Note: the PDK is modified. The flow below ran on IHP SG13G2 with a modified .lib file, in which the cells' delays, pin capacitances and power were randomly rescaled. The results are therefore not those of the original IHP SG13G2. The other PDK files (.lef, .gds, wire RC) are unchanged.

[config.mk]
export PLATFORM = ihp-sg13g2
export DESIGN_NAME = systolic_input_sequencer
export DESIGN_NICKNAME = d
export VERILOG_FILES = /design/src/rtl/systolic_pkg.sv /design/src/rtl/systolic_matrix_buffer.sv /design/src/rtl/systolic_input_sequencer.sv
export SDC_FILE = /design/constraint.sdc
export NUM_CORES = 1
export LEC_CHECK = 0
export BUFFER_PORTS_ARGS = -buffer_cell sg13g2_buf_4
export CORE_MARGIN = 25
export CORE_UTILIZATION = 59
export CTS_CLUSTER_DIAMETER = 200
export DETAILED_ROUTE_END_ITERATION = 12
export GPL_ROUTABILITY_DRIVEN = 0
export HOLD_SLACK_MARGIN = 0.15
export LIB_FILES = /design/modified/sg13g2_stdcell_typ_1p20V_25C.lib
export PLACE_DENSITY = 0.78
export SKIP_LAST_GASP = 1
export SYNTH_ARGS = -nofsm -noshare
export SYNTH_HDL_FRONTEND = slang
export SYNTH_HIERARCHICAL = 1
export SYNTH_SLANG_ARGS = --single-unit
[constraint.sdc]
create_clock -name i_clock -period 2.1 [get_ports i_clock]
set_input_delay 0.42 -clock i_clock [delete_from_list [all_inputs] [get_ports i_clock]]
set_output_delay 0.42 -clock i_clock [all_outputs]
set_load 0.1 [all_outputs]
[src/rtl/systolic_pkg.sv]
// Shared defaults and the sequencer state encoding for the systolic input path.
package systolic_pkg;

  localparam int SIZE_DEF   = 4;
  localparam int I_BITS_DEF = 8;

  typedef enum logic [2:0] {
    ST_LOAD   = 3'd0,
    ST_FULL   = 3'd1,
    ST_CLR    = 3'd2,
    ST_STREAM = 3'd3,
    ST_DONE   = 3'd4
  } state_t;

endpackage

[src/rtl/systolic_matrix_buffer.sv]
// SIZE x SIZE operand store with a whole-row write port and a skewed
// (anti-diagonal) read: lane k returns the element sitting on diagonal beat s.
// TRANSPOSE=0 reads lane k from row k (A operand, A[k][s-k]);
// TRANSPOSE=1 reads lane k from column k (B operand, B[s-k][k]).
module systolic_matrix_buffer
  import systolic_pkg::*;
#(
  parameter int SIZE      = SIZE_DEF,
  parameter int I_BITS    = I_BITS_DEF,
  parameter int ROW_W     = (SIZE > 1) ? $clog2(SIZE) : 1,
  parameter int BEAT_W    = $clog2(2 * SIZE),
  parameter bit TRANSPOSE = 1'b0
) (
  input  logic                     clock,
  input  logic                     wr_en,
  input  logic [ROW_W-1:0]         wr_row,
  input  logic [SIZE*I_BITS-1:0]   wr_data,
  input  logic [BEAT_W-1:0]        rd_beat,
  output logic [SIZE*I_BITS-1:0]   rd_lanes
);

  logic [I_BITS-1:0] mem [SIZE][SIZE];

  // Row write: contents are not reset, a new load simply overwrites them.
  always_ff @(posedge clock) begin
    if (wr_en) begin
      for (int c = 0; c < SIZE; c++) begin
        mem[wr_row][c] <= wr_data[c*I_BITS +: I_BITS];
      end
    end
  end

  // Diagonal read: lane k picks offset j where k + j equals the beat index,
  // which avoids any signed s-k arithmetic; lanes off the diagonal read zero.
  always_comb begin
    rd_lanes = '0;
    for (int k = 0; k < SIZE; k++) begin
      for (int j = 0; j < SIZE; j++) begin
        if (rd_beat == BEAT_W'(k + j)) begin
          rd_lanes[k*I_BITS +: I_BITS] = TRANSPOSE ? mem[j][k] : mem[k][j];
        end
      end
    end
  end

endmodule

[src/rtl/systolic_input_sequencer.sv]
// Loads an A and a B matrix row by row, then on start pulses the array reset
// and streams both operands skewed across 2*SIZE-1 beats into a systolic array.
module systolic_input_sequencer
  import systolic_pkg::*;
#(
  parameter int SIZE   = SIZE_DEF,
  parameter int I_BITS = I_BITS_DEF
) (
  input  logic                    i_clock,
  input  logic                    i_reset,
  input  logic                    i_load_valid,
  output logic                    o_load_ready,
  input  logic [SIZE*I_BITS-1:0]  i_load_row,
  input  logic                    i_start,
  input  logic [2:0]              i_matrix_size,
  output logic [2:0]              o_matrix_size,
  output logic                    o_array_reset,
  output logic [SIZE*I_BITS-1:0]  o_a_full,
  output logic [SIZE*I_BITS-1:0]  o_b_full,
  output logic                    o_busy,
  output logic                    o_done
);

  localparam int LOAD_W = $clog2(2 * SIZE + 1);
  localparam int BEAT_W = $clog2(2 * SIZE);
  localparam int ROW_W  = (SIZE > 1) ? $clog2(SIZE) : 1;
  localparam int VEC_W  = SIZE * I_BITS;

  state_t              state;
  state_t              next_state;
  logic [LOAD_W-1:0]   load_cnt;
  logic [BEAT_W-1:0]   beat_cnt;
  logic [BEAT_W-1:0]   beat_next;
  logic                load_fire;
  logic                start_fire;
  logic                a_wr;
  logic                b_wr;
  logic [ROW_W-1:0]    a_row;
  logic [ROW_W-1:0]    b_row;
  logic [VEC_W-1:0]    a_lanes;
  logic [VEC_W-1:0]    b_lanes;

  // Beats are only taken in LOAD; the first SIZE go to A, the next SIZE to B.
  assign load_fire  = (state == ST_LOAD) && i_load_valid;
  assign start_fire = (state == ST_FULL) && i_start;
  assign a_wr       = load_fire && (load_cnt <  LOAD_W'(SIZE));
  assign b_wr       = load_fire && (load_cnt >= LOAD_W'(SIZE));
  assign a_row      = ROW_W'(load_cnt);
  assign b_row      = ROW_W'(load_cnt - LOAD_W'(SIZE));

  systolic_matrix_buffer #(
    .SIZE(SIZE), .I_BITS(I_BITS), .ROW_W(ROW_W), .BEAT_W(BEAT_W), .TRANSPOSE(1'b0)
  ) u_buf_a (
    .clock(i_clock), .wr_en(a_wr), .wr_row(a_row), .wr_data(i_load_row),
    .rd_beat(beat_next), .rd_lanes(a_lanes)
  );

  systolic_matrix_buffer #(
    .SIZE(SIZE), .I_BITS(I_BITS), .ROW_W(ROW_W), .BEAT_W(BEAT_W), .TRANSPOSE(1'b1)
  ) u_buf_b (
    .clock(i_clock), .wr_en(b_wr), .wr_row(b_row), .wr_data(i_load_row),
    .rd_beat(beat_next), .rd_lanes(b_lanes)
  );

  // State register.
  always_ff @(posedge i_clock) begin
    if (i_reset) state <= ST_LOAD;
    else         state <= next_state;
  end

  // Next-state logic.
  always_comb begin
    next_state = state;
    case (state)
      ST_LOAD:   if (load_fire && (load_cnt == LOAD_W'(2 * SIZE - 1))) next_state = ST_FULL;
      ST_FULL:   if (i_start) next_state = ST_CLR;
      ST_CLR:    next_state = ST_STREAM;
      ST_STREAM: if (beat_cnt == BEAT_W'(2 * SIZE - 2)) next_state = ST_DONE;
      ST_DONE:   next_state = ST_LOAD;
      default:   next_state = ST_LOAD;
    endcase
  end

  // Moore outputs decoded from the current state.
  always_comb begin
    o_load_ready  = (state == ST_LOAD);
    o_array_reset = (state == ST_CLR);
    o_busy        = (state == ST_CLR) || (state == ST_STREAM);
    o_done        = (state == ST_DONE);
  end

  // Beat about to be presented: 0 when leaving CLR, s+1 while streaming.
  always_comb begin
    beat_next = '0;
    if (state == ST_STREAM) beat_next = beat_cnt + 1'b1;
  end

  // Load/beat counters and the captured matrix-size code.
  always_ff @(posedge i_clock) begin
    if (i_reset) begin
      load_cnt      <= '0;
      beat_cnt      <= '0;
      o_matrix_size <= '0;
    end else begin
      if (state == ST_DONE) load_cnt <= '0;
      else if (load_fire)   load_cnt <= load_cnt + 1'b1;
      beat_cnt <= (next_state == ST_STREAM) ? beat_next : '0;
      if (start_fire) o_matrix_size <= i_matrix_size;
    end
  end

  // Lane registers load the diagonal for the beat being entered, so the
  // registered value lines up with beat_cnt and is zero outside STREAM.
  always_ff @(posedge i_clock) begin
    if (i_reset) begin
      o_a_full <= '0;
      o_b_full <= '0;
    end else if (next_state == ST_STREAM) begin
      o_a_full <= a_lanes;
      o_b_full <= b_lanes;
    end else begin
      o_a_full <= '0;
      o_b_full <= '0;
    end
  end

endmodule

[ihp-sg13g2_excerpts/config.mk]
# Excerpt of ihp-sg13g2/config.mk
# A value set with ?= is a default, which the design's own settings replace.
export DONT_USE_CELLS += \
sg13g2_lgcp_1 \
sg13g2_sighold \
sg13g2_slgcp_1 \
sg13g2_dfrbp_2
export IO_PLACER_V ?= Metal2
export IO_PLACER_H ?= Metal3
export MIN_ROUTING_LAYER    ?= Metal2
export MAX_ROUTING_LAYER    ?= Metal5
[ihp-sg13g2_excerpts/tech.lef]
# Excerpt of ihp-sg13g2/lef/sg13g2_tech.lef
LAYER Metal1
  TYPE ROUTING ;
  DIRECTION HORIZONTAL ;
  PITCH 0.42 ;
  WIDTH 0.16 ;
END Metal1
LAYER Metal2
  TYPE ROUTING ;
  DIRECTION VERTICAL ;
  PITCH 0.48 ;
  WIDTH 0.20 ;
END Metal2
LAYER Metal3
  TYPE ROUTING ;
  DIRECTION HORIZONTAL ;
  PITCH 0.42 ;
  WIDTH 0.20 ;
END Metal3
LAYER Metal4
  TYPE ROUTING ;
  DIRECTION VERTICAL ;
  PITCH 0.48 ;
  WIDTH 0.20 ;
END Metal4
LAYER Metal5
  TYPE ROUTING ;
  DIRECTION HORIZONTAL ;
  PITCH 0.42 ;
  WIDTH 0.20 ;
END Metal5
# Excerpt of ihp-sg13g2/lef/sg13g2_stdcell.lef
SITE CoreSite
  CLASS CORE ;
  SIZE 0.48 BY 3.78 ;
END CoreSite
[ihp-sg13g2_excerpts/setRC.tcl]
# Excerpt of ihp-sg13g2/setRC.tcl
# kohm/um and pF/um, for estimates until the routed wires are extracted.
set_layer_rc -layer Metal2 -resistance 2.53519E-03 -capacitance 1.69121E-04
set_layer_rc -layer Metal3 -resistance 1.54329E-03 -capacitance 1.82832E-04
set_layer_rc -layer Metal4 -resistance 6.31424E-04 -capacitance 1.66454E-04
set_layer_rc -layer Metal5 -resistance 6.84051E-04 -capacitance 8.57431E-05
set_wire_rc -signal -resistance 2.07259E-03 -capacitance 1.73072E-04
set_wire_rc -clock -resistance 2.48603E-03 -capacitance 1.44812E-04
[ihp-sg13g2_excerpts/modified/cells.lib]
/* modified .lib (not the original values) */
/* Excerpt of the modified library that the flow read. Cells: for some kinds of gate, the type with
   the most total area after synthesis of the first run. Some cells of the worst setup path after
   layout of the first run are included. Some of that path's arcs have their delay table, with only
   the index points near the path's slews and loads. Of an arc's conditions, only those that set its
   delay on the path are kept. Further tables are examples, with their first few index points only.
   Everything else is left out. */
/* /design/modified/sg13g2_stdcell_typ_1p20V_25C.lib (modified) */
library (sg13g2_stdcell_typ_1p20V_25C) {
  delay_model : table_lookup;
  capacitive_load_unit (1,pf);
  leakage_power_unit : "1pW";
  time_unit : "1ns";
  voltage_unit : "1V";
  input_threshold_pct_fall : 50;
  input_threshold_pct_rise : 50;
  nom_voltage : 1.2;
  output_threshold_pct_fall : 50;
  output_threshold_pct_rise : 50;
  slew_lower_threshold_pct_fall : 20;
  slew_lower_threshold_pct_rise : 20;
  slew_upper_threshold_pct_fall : 80;
  slew_upper_threshold_pct_rise : 80;
  power_lut_template (POWER_7x7ds1) {
    variable_1 : input_transition_time;
    variable_2 : total_output_net_capacitance;
  }
  lu_table_template (TIMING_DELAY_7x7ds1) {
    variable_1 : input_net_transition;
    variable_2 : total_output_net_capacitance;
  }
  power_lut_template (passive_POWER_7x1ds1) {
    variable_1 : input_transition_time;
  }
  cell (sg13g2_a22oi_1) {
    area : 10.8486;
    cell_leakage_power : 138.865;
    pin (Y) {
      direction : "output";
      function : "!((A1*A2)+(B1*B2))";
      timing () {
        related_pin : "A1";
        timing_sense : negative_unate;
        timing_type : combinational;
        when : "(A2 * B1)";
        cell_fall (TIMING_DELAY_7x7ds1) {
          index_1 ("0.0966, 0.174");
          index_2 ("0.001, 0.0234");
          values ( \
            "0.102716, 0.245307", \
            "0.13023, 0.295811" \
          );
        }
      }
    }
    pin (A1) {
      direction : "input";
      capacitance : 0.00453127;
    }
    pin (A2) {
      direction : "input";
      capacitance : 0.00451971;
    }
    pin (B1) {
      direction : "input";
      capacitance : 0.00443529;
    }
    pin (B2) {
      direction : "input";
      capacitance : 0.00440247;
    }
  }
  cell (sg13g2_and2_1) {
    area : 9.072;
    cell_leakage_power : 140.362;
    pin (X) {
      direction : "output";
      function : "(A*B)";
      timing () {
        related_pin : "A";
        timing_sense : positive_unate;
        timing_type : combinational;
        cell_rise (TIMING_DELAY_7x7ds1) {
          index_1 ("0.0186, 0.0966, 0.174");
          index_2 ("0.001, 0.0234, 0.039");
          values ( \
            "0.0888387, 0.18101, 0.239572", \
            "0.131973, 0.225448, 0.283908", \
            "0.160279, 0.254861, 0.313624" \
          );
        }
      }
    }
    pin (A) {
      direction : "input";
      capacitance : 0.00361044;
    }
    pin (B) {
      direction : "input";
      capacitance : 0.00360129;
    }
  }
  cell (sg13g2_buf_8) {
    area : 23.5872;
    cell_leakage_power : 1011.33;
    pin (X) {
      direction : "output";
      function : "A";
      timing () {
        related_pin : "A";
        timing_sense : positive_unate;
        timing_type : combinational;
        cell_rise (TIMING_DELAY_7x7ds1) {
          index_1 ("0.174, 0.3294");
          index_2 ("0.001, 0.1872, 0.312");
          values ( \
            "0.146662, 0.240877, 0.294971", \
            "0.190767, 0.290516, 0.344172" \
          );
        }
      }
      internal_power () {
        related_pin : "A";
        rise_power (POWER_7x7ds1) {
          index_1 ("0.0186, 0.0966, 0.174");
          index_2 ("0.001, 0.1872, 0.312");
          values ( \
            "0.0317392, 0.0353691, 0.0355527", \
            "0.0311139, 0.0336257, 0.0344943", \
            "0.0315046, 0.0331, 0.0332983" \
          );
        }
      }
    }
    pin (A) {
      direction : "input";
      capacitance : 0.0105359;
    }
  }
  cell (sg13g2_dfrbpq_1) {
    area : 48.9888;
    cell_leakage_power : 398.202;
    pin (Q) {
      direction : "output";
      function : "IQ";
      timing () {
        related_pin : "CLK";
        timing_sense : non_unate;
        timing_type : rising_edge;
        cell_fall (TIMING_DELAY_7x7ds1) {
          index_1 ("0.0186, 0.0966");
          index_2 ("0.001, 0.0234");
          values ( \
            "0.189771, 0.257215", \
            "0.23603, 0.303629" \
          );
        }
      }
    }
    pin (CLK) {
      direction : "input";
      capacitance : 0.00274198;
      internal_power () {
        rise_power (passive_POWER_7x1ds1) {
          index_1 ("0.0186, 0.0966");
          values ( \
            "0.00950025, 0.00916803" \
          );
        }
      }
    }
    pin (D) {
      direction : "input";
      capacitance : 0.00140542;
    }
    pin (RESET_B) {
      direction : "input";
      capacitance : 0.00503579;
    }
    ff (IQ,IQN) {
      clear : "RESET_B'";
      clocked_on : "CLK";
      next_state : "D";
    }
  }
  cell (sg13g2_inv_1) {
    area : 5.4432;
    cell_leakage_power : 91.9847;
    pin (Y) {
      direction : "output";
      function : "!(A)";
      timing () {
        related_pin : "A";
        timing_sense : negative_unate;
        timing_type : combinational;
        cell_rise (TIMING_DELAY_7x7ds1) {
          index_1 ("0.0186, 0.0966, 0.174");
          index_2 ("0.001, 0.0234");
          values ( \
            "0.0224155, 0.0925376", \
            "0.0434184, 0.138843", \
            "0.0539106, 0.175523" \
          );
        }
      }
    }
    pin (A) {
      direction : "input";
      capacitance : 0.00309685;
    }
  }
  cell (sg13g2_mux2_1) {
    area : 18.144;
    cell_leakage_power : 312.851;
    pin (X) {
      direction : "output";
      function : "(!S*A0)+(S*A1)";
      timing () {
        related_pin : "A0";
        timing_sense : positive_unate;
        timing_type : combinational;
        cell_rise (TIMING_DELAY_7x7ds1) {
          index_1 ("0.0186, 0.0966");
          index_2 ("0.001, 0.0234, 0.039");
          values ( \
            "0.0653205, 0.123709, 0.160411", \
            "0.0946831, 0.153347, 0.190128" \
          );
        }
      }
      internal_power () {
        related_pin : "S";
        rise_power (POWER_7x7ds1) {
          index_1 ("0.0186, 0.0966");
          index_2 ("0.001, 0.0234");
          values ( \
            "0.00662604, 0.00690388", \
            "0.00655936, 0.00682311" \
          );
        }
      }
    }
    pin (A0) {
      direction : "input";
      capacitance : 0.00272494;
    }
    pin (A1) {
      direction : "input";
      capacitance : 0.00282692;
    }
    pin (S) {
      direction : "input";
      capacitance : 0.0049493;
    }
  }
  cell (sg13g2_nand2_1) {
    area : 7.2576;
    cell_leakage_power : 116.181;
    pin (Y) {
      direction : "output";
      function : "!(A*B)";
    }
    pin (A) {
      direction : "input";
      capacitance : 0.00412688;
    }
    pin (B) {
      direction : "input";
      capacitance : 0.00425871;
    }
  }
  cell (sg13g2_nand3_1) {
    area : 9.072;
    pin (Y) {
      direction : "output";
      function : "!(A*B*C)";
      timing () {
        related_pin : "C";
        timing_sense : negative_unate;
        timing_type : combinational;
        cell_fall (TIMING_DELAY_7x7ds1) {
          index_1 ("0.0186, 0.0966, 0.174");
          index_2 ("0.0234, 0.039");
          values ( \
            "0.182887, 0.271171", \
            "0.212575, 0.301331", \
            "0.237674, 0.3276" \
          );
        }
      }
    }
    pin (A) {
      direction : "input";
      capacitance : 0.00411807;
    }
    pin (B) {
      direction : "input";
      capacitance : 0.00430357;
    }
    pin (C) {
      direction : "input";
      capacitance : 0.00426021;
    }
  }
  cell (sg13g2_nor2b_1) {
    area : 9.072;
    cell_leakage_power : 109.417;
    pin (Y) {
      direction : "output";
      function : "!(A+!B_N)";
    }
    pin (A) {
      direction : "input";
      capacitance : 0.00429752;
    }
    pin (B_N) {
      direction : "input";
      capacitance : 0.00333092;
    }
  }
  cell (sg13g2_nor2b_2) {
    area : 12.7008;
    pin (Y) {
      direction : "output";
      function : "!(A+!B_N)";
      timing () {
        related_pin : "B_N";
        timing_sense : positive_unate;
        timing_type : combinational;
        cell_rise (TIMING_DELAY_7x7ds1) {
          index_1 ("0.0186, 0.0966");
          index_2 ("0.0468, 0.078");
          values ( \
            "0.203283, 0.288591", \
            "0.239521, 0.325099" \
          );
        }
      }
    }
    pin (A) {
      direction : "input";
      capacitance : 0.00833733;
    }
    pin (B_N) {
      direction : "input";
      capacitance : 0.00394029;
    }
  }
  cell (sg13g2_o21ai_1) {
    area : 9.072;
    cell_leakage_power : 94.98;
    pin (Y) {
      direction : "output";
      function : "!((A1+A2)*B1)";
      timing () {
        related_pin : "A1";
        timing_sense : negative_unate;
        timing_type : combinational;
        cell_rise (TIMING_DELAY_7x7ds1) {
          index_1 ("0.0186, 0.0966, 0.174");
          index_2 ("0.001, 0.0234, 0.039");
          values ( \
            "0.0748625, 0.250462, 0.370702", \
            "0.10679, 0.286756, 0.407313", \
            "0.12755, 0.317817, 0.438815" \
          );
        }
      }
    }
    pin (A1) {
      direction : "input";
      capacitance : 0.0034727;
    }
    pin (A2) {
      direction : "input";
      capacitance : 0.00344082;
    }
    pin (B1) {
      direction : "input";
      capacitance : 0.00330592;
    }
  }
  cell (sg13g2_or3_1) {
    area : 12.7008;
    cell_leakage_power : 89.0038;
    pin (X) {
      direction : "output";
      function : "(A+B+C)";
      timing () {
        related_pin : "A";
        timing_sense : positive_unate;
        timing_type : combinational;
        cell_rise (TIMING_DELAY_7x7ds1) {
          index_1 ("0.0186, 0.0966");
          index_2 ("0.001, 0.0234");
          values ( \
            "0.0484173, 0.0991478", \
            "0.0790815, 0.130108" \
          );
        }
      }
    }
    pin (A) {
      direction : "input";
      capacitance : 0.00259423;
    }
    pin (B) {
      direction : "input";
      capacitance : 0.00252763;
    }
    pin (C) {
      direction : "input";
      capacitance : 0.00240308;
    }
  }
  cell (sg13g2_tiehi) {
    area : 7.2576;
    cell_leakage_power : 56.9048;
    pin (L_HI) {
      direction : "output";
      function : "1";
    }
  }
  cell (sg13g2_xor2_1) {
    area : 14.5152;
    cell_leakage_power : 131.22;
    pin (X) {
      direction : "output";
      function : "(A^B)";
      timing () {
        related_pin : "A";
        timing_sense : non_unate;
        timing_type : combinational;
        cell_rise (TIMING_DELAY_7x7ds1) {
          index_1 ("0.0186, 0.0966, 0.174");
          index_2 ("0.001, 0.0234");
          values ( \
            "0.0751695, 0.244054", \
            "0.111795, 0.286422", \
            "0.134208, 0.322086" \
          );
        }
      }
    }
    pin (A) {
      direction : "input";
      capacitance : 0.00798593;
    }
    pin (B) {
      direction : "input";
      capacitance : 0.0071385;
    }
  }
}
(results with the modified .lib)
* Yosys cells after proc, flatten, opt, wreduce, memory -nomap -nowiden *
Memory sizes are Yosys's and may differ from the RTL's.
Index checks and enable logic that the tools add are counted.

storage, ports and cells
  register bits = 77
  memory bits (writable) = 256
  bits of input ports = 39
  output and inout bits = 71
  word-level logic and storage cells = 78
  memories kept = 2

cells by class
  $add $sub $neg = 3
  $lt $le $gt $ge = 2
  equality and inequality tests = 13
  multiplexer cells = 41
  bitwise logic cells = 1
  reductions and logical operators = 10

memory list
  memory       depth  width  rd ports  clocked after memory_dff  wr ports  line                          text
  u_buf_a.mem  4      32     4         0                         1         systolic_matrix_buffer.sv:22  logic [I_BITS-1:0] mem [SIZE][SIZE];
  u_buf_b.mem  4      32     4         0                         1         systolic_matrix_buffer.sv:22

operator list
  kind                                                                                  count
  8-bit two-way mux                                                                     32
  3-bit by 2-bit equality test with 1-bit output (second input constant)                5
  3-bit equality test (second input constant)                                           5
  3-bit two-way mux                                                                     4
  3-bit one-hot mux with 4 select lines                                                 1
  3-bit by 1-bit equality test with 1-bit output (second input constant)                2
  3-bit logical NOT                                                                     2
  1-bit logical AND                                                                     5
  4-bit by 1-bit adder with 4-bit output (second input constant)                        1
  4-bit by 3-bit equality test with 1-bit output (second input constant)                1
  4-bit by 3-bit greater-or-equal comparator with 1-bit output (second input constant)  1
  4-bit by 3-bit less-than comparator with 1-bit output (second input constant)         1
  1-bit two-way mux                                                                     4
  2-bit OR reduction                                                                    2
  3-bit by 1-bit adder with 3-bit output (second input constant)                        1
  2-bit by 1-bit subtractor with 2-bit output (second input constant)                   1
  1-bit logical OR                                                                      1
  1-bit inverter                                                                        1

* Logic depth before layout (Yosys ltp) *
Gate-level depths: netlist of the first run.

  depth after elaboration = 8
  mapped depth = 10

* Modules after synthesis *
The synthesis of the first run kept the hierarchy.

modules (own cells, without submodules)
  module                             instances  cells each  area an instance (µm²)  sequential area each (µm²)
  systolic_matrix_buffer at u_buf_b  1          416         10,791.3                6,270.6
  systolic_matrix_buffer at u_buf_a  1          409         10,758.5                6,270.6
  systolic_input_sequencer           1          206         5,125.7                 3,772.1

* Worst setup path before layout of the first run *
OpenSTA, ideal clock, no wires.

  kind = flip-flop to flip-flop
  from = register state[1]
  to = memory u_buf_a/mem[0][2] (netlist bit)
  arrival = 1,986 ps
  slack = -34 ps
  cell stages (with the launch flop) = 8
  buffers on the path = 1
  period minus slack after synthesis = 2,134 ps
  cells stage by stage = dfrbpq_1 nor3_2 nand2_1 nor2b_1 inv_4 nor3_2 buf_8 mux2_1

on the way
  longest elaborated chain between the ends = 5

RTL lines
  item                                     line                            text
  start: declaration                       systolic_input_sequencer.sv:29  state_t state;
  start signal: assignment                 systolic_input_sequencer.sv:68  else state <= next_state;
  3-bit logical NOT                        n/a
  net o_load_ready                         systolic_input_sequencer.sv:12  output logic o_load_ready,
  1-bit logical AND                        systolic_input_sequencer.sv:44  assign load_fire = (state == ST_LOAD) && i_load_valid;
  1-bit logical AND                        systolic_input_sequencer.sv:46  assign a_wr = load_fire && (load_cnt < LOAD_W'(SIZE));
  net a_wr                                 systolic_input_sequencer.sv:36  logic a_wr;
  1-bit two-way mux                        systolic_matrix_buffer.sv:26    if (wr_en) begin
  1-bit two-way mux (not written as such)  systolic_matrix_buffer.sv:28    mem[wr_row][c] <= wr_data[c*I_BITS +: I_BITS];
  end: declaration                         systolic_matrix_buffer.sv:22

The timed path passes the listed nets, and every way through them passes these cells.

* Worst setup path in the final report of the first run *
  from = register state[2]
  to = register o_a_full[20]

on the way
  elaborated cells on any way between the ends = 22

RTL lines
  item                                                line                             text
  3-bit by 2-bit equality test with 1-bit output (*)  systolic_input_sequencer.sv:95   if (state == ST_STREAM) beat_next = beat_cnt + 1'b1;
  3-bit two-way mux (*)                               systolic_input_sequencer.sv:95
  net beat_next[1]                                    systolic_input_sequencer.sv:33   logic [BEAT_W-1:0] beat_next;
  3-bit by 2-bit equality test with 1-bit output      systolic_matrix_buffer.sv:39     if (rd_beat == BEAT_W'(k + j)) begin
  8-bit two-way mux (3 in a row)                      systolic_matrix_buffer.sv:39
  8-bit two-way mux (*)                               systolic_matrix_buffer.sv:39
  net a_lanes[20]                                     systolic_input_sequencer.sv:40   logic [VEC_W-1:0] a_lanes;
  end signal: assignment                              systolic_input_sequencer.sv:119  o_a_full <= a_lanes;
  end: declaration                                    systolic_input_sequencer.sv:18   output logic [SIZE*I_BITS-1:0] o_a_full,

The timed path passes the listed nets; every way through them passes the cells marked *.
A chain may end at the register's enable or synchronous reset.

* Use of the excerpt's cells after synthesis of the first run *
cells by type
  cell                           count  area of all instances (µm²)
  dfrbpq_1                       333    16,313.3
  mux2_1                         308    5,588.4
  buf_8                          32     754.8
  and2_1                         68     616.9
  a22oi_1                        44     477.3
  o21ai_1                        32     290.3
  nand2_1                        37     268.5
  nand3_1                        23     208.7
  nor2b_1                        22     199.6
  inv_1                          21     114.3
  xor2_1                         4      58.1
  nor2b_2                        4      50.8
  tiehi                          3      21.8
  or3_1                          1      12.7
  types not in the excerpt (20)  99     1,700.1
  all cells                      1,031  26,675.5

* Slew, load and delay along the final worst setup path of the first run *
Extracted parasitics: loads include the wires, and delays are computed at the effective capacitance, not at the whole load.

start of the path
  kind = flip-flop to flip-flop
  clock arrival at the launching flip-flop = 0.4398 ns

arc by arc
  cell      timing arc  edge in and out  wire delay to the input (ns)  input slew (ns)  output load (pF)  cell delay (ns)
  dfrbpq_1  CLK to Q    rise to fall     0.0000                        0.0330           0.0077            0.2183
  inv_1     A to Y      fall to rise     0.0001                        0.0400           0.0163            0.0807
  nand3_1   C to Y      rise to fall     0.0001                        0.0821           0.0291            0.2388
  nor2_1    A to Y      fall to rise     0.0007                        0.2418           0.0281            0.2662
  buf_8     A to X      rise to rise     0.0006                        0.2439           0.0430            0.1880
  nor2b_2   B_N to Y    rise to rise     0.0011                        0.0533           0.0501            0.2279
  buf_8     A to X      rise to rise     0.0007                        0.2072           0.0657            0.1882
  buf_1     A to X      rise to rise     0.0026                        0.0636           0.0184            0.1490
  a22oi_1   A1 to Y     rise to fall     0.0002                        0.1030           0.0061            0.1376
  inv_1     A to Y      fall to rise     0.0001                        0.0998           0.0052            0.0621
  and2_1    A to X      rise to rise     0.0000                        0.0476           0.0054            0.1230

at the end point
  arrival = 2.3261 ns
  required time = 2.3928 ns
  slack = 0.0668 ns

(results with the modified .lib)
==> summary.txt, run 1 <==
Synthesis
  • Area contributors post-synth: dfrbpq_1 61%, mux2_1 21%, buf_8 2.8%
  • Synth top area share: 61.2%
  • Yosys top cell by area: dfrbpq_1
  • Cells after Synth: 1031
  • Top_reg_cell synth: dfrbpq_1
  • Seq/Total Area, Yosys: 61.2%
  • Most frequent cell after synthesis: dfrbpq_1
  • Yosys cell types: 34
  • Post-synthesis simple-gate area fraction: 6.36%
  • Synthesis-stage register bit count: 333
  • Synth warnings: 5
  • XOR/XNOR Fraction of Synth Area: 0.326%
  • Post-Syn Area: 26700 um2
  • Main combinational cell family by area after synthesis: multiplexers
  • Complex-gate fraction of the synthesized area: 3.03%
  • Synth Area per Inst: 25.9 um2
  • Most frequent cells after synthesis: 333 x dfrbpq_1, 308 x mux2_1, 68 x and2_1, 44 x a22oi_1, 37 x nand2_1
  • Multiplexer share of the synthesized area: 23.5%

STA
  • Achievable Freq: 0.492 GHz
  • Fin crit period: 2.03 ns
  • Max-fanout violation count: 0
  • Slew HR: 81.2%
  • Post-route setup TNS: 0 ns
  • Tcrit/Tclk final: 96.8%
  • Fin worst setup slack: 0.0668 ns
  • RSZ-0062 raised after global routing: true
  • Final slew viol count: 0
  • Final Setup Violations: 0
  • Worst-Margin Slew: 0.472 ns
  • Endpoints failing hold: 0
  • Clock Skew: 0.00636 ns

Power and ir drop
  • Lkg Pwr: 985 nW
  • PD cells: 458 nW/um2
  • Comb power frac: 6.9%
  • Switching power: 2.83 mW
  • Switching Share: 18.7%
  • P_int: 12.3 mW
  • Max IR drop VDD: 7200 uV
  • Seq pwr share: 59.5%
  • Clock power share: 33.6%

Floorplanning
  • Die footprint: 69000 um2
  • Chip Width: 263 um
  • Initial Util: 60.5%
  • Number of tapcells: 0
  • I/O pin count: 110
  • Chip height: 263 um
  • Core area: 44100 um2
  • Num rows: 55

Detailed routing
  • Initial drt markers: 406
  • Total wire length: 48300 um
  • Wl on Metal2: 25800 um
  • Metal3 wire length: 21900 um
  • Vias per cell: 5.53
  • Metal4 routed WL: 609 um
  • Avg WL per Cell: 30.2 um
  • DRC: 0
  • DR vias: 8857
  • Drt pass-1 iters: 4
  • Post-route ant nets: 0

Clock network
  • Clock root cell: buf_8
  • CTS Buffer Depth: 3
  • Clock latency on the worst-skew pair: 0.44 ns
  • CTS tree: built
  • CTS buffer count: 51
  • H-Tree Depth: 3
  • Clock sink count: 333
  • Worst-path clk slew: 0.03 ns

Min path
  • Min-Delay Path Class: in -> reg

Finish
  • Area occupied by multi-input gates: 8890 um2
  • Area Overhead vs Synth: 24.2%
  • Sequential Area: 16300 um2
  • Nets: 1635
  • Share of layout cells above drive strength 1: 15.3%
  • Final Util: 75.1%
  • Ant. Diodes: 0
  • Fill count: 1752

Global routing
  • Initial antenna violation count: 0
  • First-pass GRT wire length: 72900 um
  • Remaining global-route overflow: 0
  • Total GRT Usage: 9.15%
  • Largest net degree at the start of global routing: 9
  • Number of global-route vias before repair: 9689

Placed design
  • Worst slack, placed: 0.0581 ns
  • PortBufs: 109
  • HPWL after DPL: 36600 um

Run
  • Max-cap violation count: 0

Setup path
  • CP bufs+invs: 5
  • Worst Setup Start Kind: flop
  • CP max FO: 8
  • Worst Path Required: 2.39 ns
  • CP top delay family: simple AND/OR/NAND/NOR gates
  • Critical path, cell by cell: inv_1 -> nand3_1 -> nor2_1 -> buf_8 -> nor2b_2 -> buf_8 -> buf_1 -> a22oi_1 -> inv_1 -> and2_1
  • Worst Path Class, Setup: reg -> reg
  • Crit path DAT: 2.33 ns
  • Largest stage delay, worst path: 0.27 ns
  • Crit. End Element: flop
  • CP max-delay cell: nor2_1

Status
  • Status: complete, no violations
[routing by layer]
layer	track usage (%)	vias up	part of all wire, %
Metal3	14.9	94	45
Metal1	-	4718	-
Metal4	0.0877	0	1.3
Metal5	0	-	0
Metal2	22.3	4045	53
[cell type report]
| class | count | share of cell area, % |
|---|---|---|
| Inverter | 26 | 0.499 |
| Multi-Input combinational cell | 601 | 26.8 |
| Timing Repair Buffer | 250 | 8.83 |
| Tie cell | 333 | 7.30 |
| Sequential cell | 333 | 49.3 |
| Clock buffer | 58 | 7.29 |
[power groups by stage]
stage	logic, mW	registers (mW)	clock network (mW)
final	1.05	9.02	5.10
after floorplan	0.791	8.95	0
after CTS	1.04	9.03	5.12
after detailed placement	1.02	9.11	0
after global routing	1.16	9.10	5.35
after global placement	0.993	9.07	0
[stage by stage]
step / area, um2 / power [mW] / hold WS, ns / instances
after global placement: 30600 / 10.1 / 0.337 / 1535
after global routing: 33100 / 15.6 / 0.153 / 1601
after detailed placement: 30600 / 10.1 / 0.339 / 1535
after CTS: 33000 / 15.2 / 0.165 / 1594
final: 33100 / 15.2 / 0.196 / 1601
after floorplan: 29100 / 9.74 / 0.327 / 1361
[cells by family (layout without fill, tap and decap cells)]
| kind of cell | count (synthesis) | count (layout) |
|---|---|---|
| buf+inv | 94 | 334 |
| simple gates | 187 | 187 |
| mux | 328 | 328 |
| compound gates | 80 | 80 |
| flops | 333 | 333 |
| xor+xnor | 6 | 6 |
| other cells | 3 | 333 |
[cells in the final DEF (no fill, tap or decap), types with 5 or more instances in the layout]
cell type | Yosys | layout
nand3_1 | 23 | 23
inv_1 | 21 | 21
mux4_1 | 16 | 16
a22oi_1 | 44 | 44
buf_4 | 15 | 116
nor2_1 | 6 | 5
and2_1 | 68 | 68
buf_16 | 4 | 48
buf_8 | 32 | 22
nor2b_2 | 4 | 5
nand4_1 | 6 | 6
nor3_1 | 6 | 5
nor3_2 | 5 | 6
nor2b_1 | 22 | 21
tiehi | 3 | 333
mux2_1 | 308 | 308
buf_2 | 16 | 34
dfrbpq_1 | 333 | 333
o21ai_1 | 32 | 32
buf_1 | 1 | 87
nand2_1 | 37 | 36
[final timing paths]
kind         cells after the start                         from                            end  slack, ns
max                             10          state[2]$_SDFF_PP0_        o_a_full[20]$_SDFF_PP0_       0.07
min                              3             i_matrix_size[2]  o_matrix_size[2]$_SDFFE_PP0P_       0.20
max reg2reg                     10          state[2]$_SDFF_PP0_        o_a_full[20]$_SDFF_PP0_       0.07
min reg2reg                      1  u_buf_b/mem[1][7]$_DFFE_PP_    u_buf_b/mem[1][7]$_DFFE_PP_       0.35
[sequential cells by signal, indices dropped and copies added, names as in the netlist]
signal and flops:
state 3, o_b_full 32, u_buf_b/mem 128, beat_cnt 3, o_a_full 32, load_cnt 4, u_buf_a/mem 128, o_matrix_size 3
[worst register-to-register path, delay by kind of cell, from the launching register on]
family	cells	stage delay, ns
AO/OA/AOI/OAI	1	0.14
buffers and inverters	5	0.67
flip-flops	1	0.22
AND/OR/NAND/NOR	4	0.86
[repair_timing]
action,in CTS,in global routing
hold endpoints to repair,1,0
setup buffers,0,7
hold buffers,1,0
endpoints found under the setup margin,0,45
resized for setup,0,6
No activity file was read; power rests on OpenSTA's default activity.
==> run 2, diff against run 1 <==
ABC_AREA = 1   (was not set)
CORE_UTILIZATION = 60   (was 59)
PLACE_DENSITY = 0.79   (was 0.78)
(results with the modified .lib)
==> run 2 against run 1 <==
Sequential power fell by 3.7%; clock power barely moved; clock skew rose by 0.0034 ns; utilization rose by 1.6 points; die area rose by 3.0%; hold slack improved by 0.0074 ns; count of clock-buffer cells in the layout did not move; first-iteration DRC count rose by 150%; synthesized cell count rose by 69%.
==> summary.txt, run 2 <==
Detailed routing
  • Initial drt markers: 995
  • Avg WL per Cell: 25.3 um
  • Total wire length: 59000 um
  • Vias per cell: 5.60
  • Drt pass-1 iters: 5
  • DRC: 0
  • DR vias: 13000
  • Post-route ant nets: 0

STA
  • Tcrit/Tclk final: 99.6%
  • Achievable Freq: 0.478 GHz
  • Final Setup Violations: 0
  • Clock Skew: 0.00977 ns
  • Slew HR: 86.1%
  • Fin crit period: 2.09 ns
  • RSZ-0062 raised after global routing: true
  • Worst-Margin Slew: 0.348 ns
  • Worst hold slack: 0.203 ns
  • Fin worst setup slack: 0.00846 ns
  • Endpoints failing hold: 0
  • Final slew viol count: 0
  • Max-fanout violation count: 0

Finish
  • Area Overhead vs Synth: 24.7%
  • Fill count: 1947
  • Design area: 35100 um2
  • Share of layout cells above drive strength 1: 13.0%
  • Ant. Diodes: 0
  • Nets: 2365
  • Top flop regs: u_buf_a/mem x128, u_buf_b/mem x128
  • Final Util: 76.7%
  • Commonest non-fill, non-tap cell in the layout: nand2_1
  • Most frequent cells in the layout: 380 x nand2_1, 333 x dfrbpq_1, 333 x tiehi, 258 x o21ai_1, 178 x inv_1

Power and ir drop
  • Switching power: 2.95 mW
  • Comb power frac: 6.2%
  • Switching Share: 20.0%
  • P_int: 11.8 mW
  • Overall power: 14.7 mW
  • Clock power share: 34.8%
  • Lkg Pwr: 930 nW
  • Max IR drop VDD: 14500 uV
  • Seq pwr share: 58.9%
  • PD cells: 420 nW/um2

Clock network
  • CTS Buffer Depth: 3
  • H-Tree Depth: 3
  • Clock root cell: buf_8
  • Clock sink count: 333
  • CTS tree: built
  • Worst-path clk slew: 0.03 ns
  • CTS buffer count: 51
  • Clock latency on the worst-skew pair: 0.45 ns

Synthesis
  • Synth warnings: 5
  • Top_reg_cell synth: dfrbpq_1
  • Synth top area share: 58.0%
  • Cells after Synth: 1740
  • Seq/Total Area, Yosys: 58.0%
  • Most frequent cell after synthesis: nand2_1
  • Synth Area per Inst: 16.2 um2
  • Post-Syn Area: 28100 um2
  • Area contributors post-synth: dfrbpq_1 58%, nand2_1 9.9%, o21ai_1 8.3%
  • Yosys top cell by area: dfrbpq_1
  • Most frequent cells after synthesis: 382 x nand2_1, 333 x dfrbpq_1, 258 x o21ai_1, 179 x inv_1, 137 x nor2b_1
  • Yosys cell types: 25
  • Synthesis-stage register bit count: 333

Setup path
  • Worst Path Class, Setup: reg -> reg
  • CP top delay family: simple AND/OR/NAND/NOR gates
  • R2r startpoint: state[2]$_SDFF_PP0_
  • Largest stage delay, worst path: 0.27 ns
  • Critical path, cell by cell: inv_1 -> nand3_1 -> nor3_1 -> nor2b_1 -> nand2_1 -> buf_1 -> buf_1 -> o21ai_1
  • Crit. End Element: flop
  • Crit path DAT: 2.35 ns
  • CP max-delay cell: dfrbpq_1
  • Reg2Reg Depth: 8
  • Worst Path Required: 2.35 ns
  • R2r setup slk: 0.008 ns
  • CP bufs+invs: 3
  • CP max FO: 5
  • Worst Setup Start Kind: flop
  • Worst R2R End: u_buf_a/mem[1][7]$_DFFE_PP_
  • Most used cell, CP: buf_1

Floorplanning
  • Core area: 45700 um2
  • Initial Util: 61.5%
  • Chip height: 267 um
  • Die footprint: 71000 um2
  • I/O pin count: 110
  • Number of tapcells: 0
  • Num rows: 56
  • Chip Width: 267 um

Placed design
  • Worst slack, placed: 0.000630 ns
  • PortBufs: 109
  • DP Area: 32400 um2
  • HPWL after DPL: 44600 um

Min path
  • Hold path depth: 3
  • Min-Delay Path Class: in -> reg
  • Hold Path End: o_matrix_size[0]$_SDFFE_PP0P_
  • HP Start: i_matrix_size[0]

Status
  • Status: complete, no violations

Global routing
  • First-pass GRT wire length: 89300 um
  • Number of global-route vias before repair: 12600
  • Total GRT Usage: 10.6%
  • Largest net degree at the start of global routing: 9
  • Remaining global-route overflow: 0
  • Initial antenna violation count: 0

Run
  • Max-cap violation count: 0
## run 2: cell count changes after synthesis, moves of 99 or more
cell / before / now
inv_1: 21 / 179
nor2_1: 6 / 112
nor2b_1: 22 / 137
nor3_1: 6 / 105
o21ai_1: 32 / 258
mux2_1: 308 / 1
nand2_1: 37 / 382
## run 2: layer usage
layer   vias to the layer above  global-route usage, %  wire [um]
Metal5                        -                      0         31
Metal4                        4                  0.363       3200
Metal3                      485                   16.4      25200
Metal2                     5953                   26.8      30600
Metal1                     6603                      -          -
## run 2: cell type report
| class | count | area [um2] | area share (%) |
|---|---|---|---|
| flip-flops and latches | 333 | 16300 | 46.5 |
| multi-input cells | 1122 | 9460 | 27.0 |
| repair buffers | 302 | 3450 | 9.83 |
| tie cells | 333 | 2420 | 6.89 |
| clock buffers | 58 | 2410 | 6.88 |
| inverters | 183 | 1030 | 2.93 |
## run 2: what timing repair did
action / CTS / global route
hold buffers: 1 / 0
resized for setup: 0 / 29
setup endpoints to repair: 0 / 123
hold endpoints to repair: 4 / 0
setup buffers: 0 / 13
## run 2: worst max path at each step
stage	startpoint	to	depth (start not counted)
2_1_floorplan	state[1]$_SDFF_PP0_	o_b_full[28]$_SDFF_PP0_	13
3_3_place_gp	i_load_valid	u_buf_b/mem[2][6]$_DFFE_PP_	8
3_5_place_dp	i_load_valid	u_buf_b/mem[1][7]$_DFFE_PP_	9
4_1_cts	state[1]$_SDFF_PP0_	o_b_full[16]$_SDFF_PP0_	13
5_1_grt	state[2]$_SDFF_PP0_	u_buf_a/mem[0][14]$_DFFE_PP_	9
6_report	state[2]$_SDFF_PP0_	u_buf_a/mem[1][7]$_DFFE_PP_	8
## run 2: power by group through the flow
stage / registers (mW) / clock network (mW) / logic (mW)
final: 8.69 / 5.13 / 0.920
after floorplan: 8.64 / 0 / 0.649
after global placement: 8.72 / 0 / 0.824
after detailed placement: 8.75 / 0 / 0.875
after CTS: 8.68 / 5.15 / 0.892
after global routing: 8.74 / 5.37 / 1.03
## run 2: worst min-delay path: cells and delay by family
family                 cells  cell delay [ns]
buffers and inverters      1             0.07
AND/OR/NAND/NOR            2             0.11
## run 2: cells by family after synthesis
family | count (synthesis) | share of synthesized area [%]
buf+inv | 282 | 8.39
other cells | 3 | 0.0774
compound gates | 261 | 8.42
flops | 333 | 58.0
mux | 1 | 0.0645
simple gates | 860 | 25.1
## run 2: stage by stage
step                      TNS [ns]  cells
after detailed placement         0   2259
after floorplan                  0   2070
after global placement           0   2259
after global routing        -0.442   2331
after CTS                        0   2318
final                            0   2331
==> run 3, diff against run 2 <==
CORE_UTILIZATION = 27   (was 60)
PLACE_DENSITY = 0.39   (was 0.79)
(results with the modified .lib)
==> run 3 against run 2 <==
Highest routed layer unchanged; non-clock buffer count is 6 higher; maximum frequency grew 8.7%; first-iteration DRC count shrank 48%; power increased by 2.9%; via count is 6.8% lower; global-route usage shrank 4.3 points; worst setup slack better by 0.17 ns; clock power up 9.2%.
==> summary.txt, run 3 (synthesis results as in run 2) <==
Global routing
  • Largest net degree at the start of global routing: 9
  • Initial antenna violation count: 0
  • Remaining global-route overflow: 0
  • Total GRT Usage: 6.33%
  • Number of global-route vias before repair: 12900
  • First-pass GRT wire length: 97500 um

STA
  • Endpoints failing hold: 0
  • Final Setup Violations: 0
  • Fin crit period: 1.92 ns
  • Post-route setup TNS: 0 ns
  • Worst hold slack: 0.234 ns
  • Worst-Margin Slew: 0.359 ns
  • RSZ-0062 raised after global routing: false
  • Achievable Freq: 0.520 GHz
  • Clock Skew: 0.00608 ns
  • Final slew viol count: 0
  • Slew HR: 85.7%
  • Tcrit/Tclk final: 91.6%
  • Max-fanout violation count: 0

Floorplanning
  • Chip height: 373 um
  • I/O pin count: 110
  • Core area: 103000 um2
  • Num rows: 85
  • Initial Util: 27.2%
  • Die footprint: 139000 um2
  • Number of tapcells: 0
  • Chip Width: 373 um

Finish
  • Fill count: 6818
  • Area Overhead vs Synth: 25.4%
  • Nets: 2371
  • Share of layout cells above drive strength 1: 12.8%
  • Top flop regs: u_buf_a/mem x128, u_buf_b/mem x128
  • Most frequent cells in the layout: 380 x nand2_1, 333 x dfrbpq_1, 333 x tiehi, 258 x o21ai_1, 178 x inv_1
  • Commonest non-fill, non-tap cell in the layout: nand2_1
  • Ant. Diodes: 0

Min path
  • Min-Delay Path Class: in -> reg
  • HP Start: i_reset

Clock network
  • Clock latency on the worst-skew pair: 0.39 ns
  • Clock sink count: 333
  • CTS Hold Buffers Added: 0
  • H-Tree Depth: 3
  • Clock root cell: buf_16
  • Worst-path clk slew: 0.03 ns
  • CTS buffer count: 51
  • CTS Buffer Depth: 3
  • CTS tree: built

Placed design
  • PortBufs: 109
  • HPWL after DPL: 51700 um

Detailed routing
  • Post-route ant nets: 0
  • Drt pass-1 iters: 5
  • Total wire length: 66800 um
  • DR vias: 12200
  • Max Used Layer: Metal5
  • Initial drt markers: 518
  • Metal4 routed WL: 640 um
  • Avg WL per Cell: 28.6 um
  • Metal3 wire length: 30200 um
  • Vias per cell: 5.20
  • Wl on Metal2: 35900 um
  • DRC: 0

Setup path
  • Crit path DAT: 2.17 ns
  • Critical path, cell by cell: inv_2 -> nor2_2 -> nand2_2 -> a21oi_1 -> nand2_1 -> inv_2 -> buf_8 -> inv_1 -> buf_2 -> buf_1 -> nand3_1 -> nand2_1 -> or2_1 -> nor2b_1
  • Crit. End Element: flop
  • R2r startpoint: state[1]$_SDFF_PP0_
  • Worst Path Class, Setup: reg -> reg
  • Worst Setup Start Kind: flop
  • CP max FO: 8
  • Crit path launch: state[1]$_SDFF_PP0_
  • Largest stage delay, worst path: 0.24 ns
  • Worst Path Required: 2.35 ns
  • CP max-delay cell: dfrbpq_1

Power and ir drop
  • Switching Share: 20.4%
  • PD cells: 430 nW/um2
  • Comb power frac: 5.9%
  • Lkg Pwr: 4390 nW
  • Clock power share: 36.9%
  • Seq pwr share: 57.1%
  • P_int: 12.1 mW
  • Switching power: 3.09 mW
  • Max IR drop VDD: 7390 uV

Run
  • Max-cap violation count: 0

Status
  • Status: complete, no violations
## run 3: power by group through the flow
stage / logic [mW] / registers [mW] / clock network, mW
floorplan: 0.649 / 8.64 / 0
global placement: 0.893 / 8.74 / 0
detailed placement: 0.904 / 8.74 / 0
CTS: 0.908 / 8.67 / 5.72
global route: 1.05 / 8.73 / 5.95
finish: 0.898 / 8.66 / 5.60
## run 3: worst max-delay path: cells and delay by family (launching register included)
family	cells	cell delay [ns]
buffers and inverters	6	0.80
AND/OR/NAND/NOR	7	0.59
flip-flops	1	0.24
AO/OA/AOI/OAI	1	0.14
## run 3: worst paths after layout
| check | to | slack (ns) | cells after the start |
|---|---|---|---|
| setup reg to reg | o_b_full[1]$_SDFF_PP0_ | 0.18 | 14 |
| hold / removal | state[0]$_SDFF_PP0_ | 0.23 | 2 |
| hold reg to reg | u_buf_a/mem[3][27]$_DFFE_PP_ | 0.35 | 2 |
| setup / recovery | o_b_full[1]$_SDFF_PP0_ | 0.18 | 14 |
## run 3: layer usage
| layer | up-vias | track usage, % |
|---|---|---|
| Metal1 | 6622 | - |
| Metal2 | 5432 | 15.2 |
| Metal3 | 90 | 10.5 |
| Metal4 | 9 | 0 |
| Metal5 | - | 0 |
## run 3: what timing repair did
action / CTS / global route
resized for setup: 1 / 9
setup buffers: 0 / 15
pin swaps: 0 / 2
endpoints found under the setup margin: 3 / 73
## run 3: final cells by class
type / count / area (um2) / share of cell area, %
clock buffer: 58 / 2610 / 7.40
timing repair buffer: 308 / 3450 / 9.78
inverter: 183 / 1030 / 2.91
multi-input combinational: 1122 / 9460 / 26.8
sequential: 333 / 16300 / 46.2
tie: 333 / 2420 / 6.85
## run 3: through the flow
stage | setup WS (ns) | power [mW] | instance area [um2] | cells | util, %
CTS | 0.0396 | 15.3 | 35100 | 2322 | 33.9
finish | 0.176 | 15.2 | 35300 | 2337 | 34.1
global route | 0.00365 | 15.7 | 35300 | 2337 | 34.1
floorplan | 0.0470 | 9.29 | 30500 | 2070 | -
global placement | 0.0106 | 9.63 | 32500 | 2264 | 31.4
detailed placement | 0.0118 | 9.65 | 32500 | 2264 | 31.4
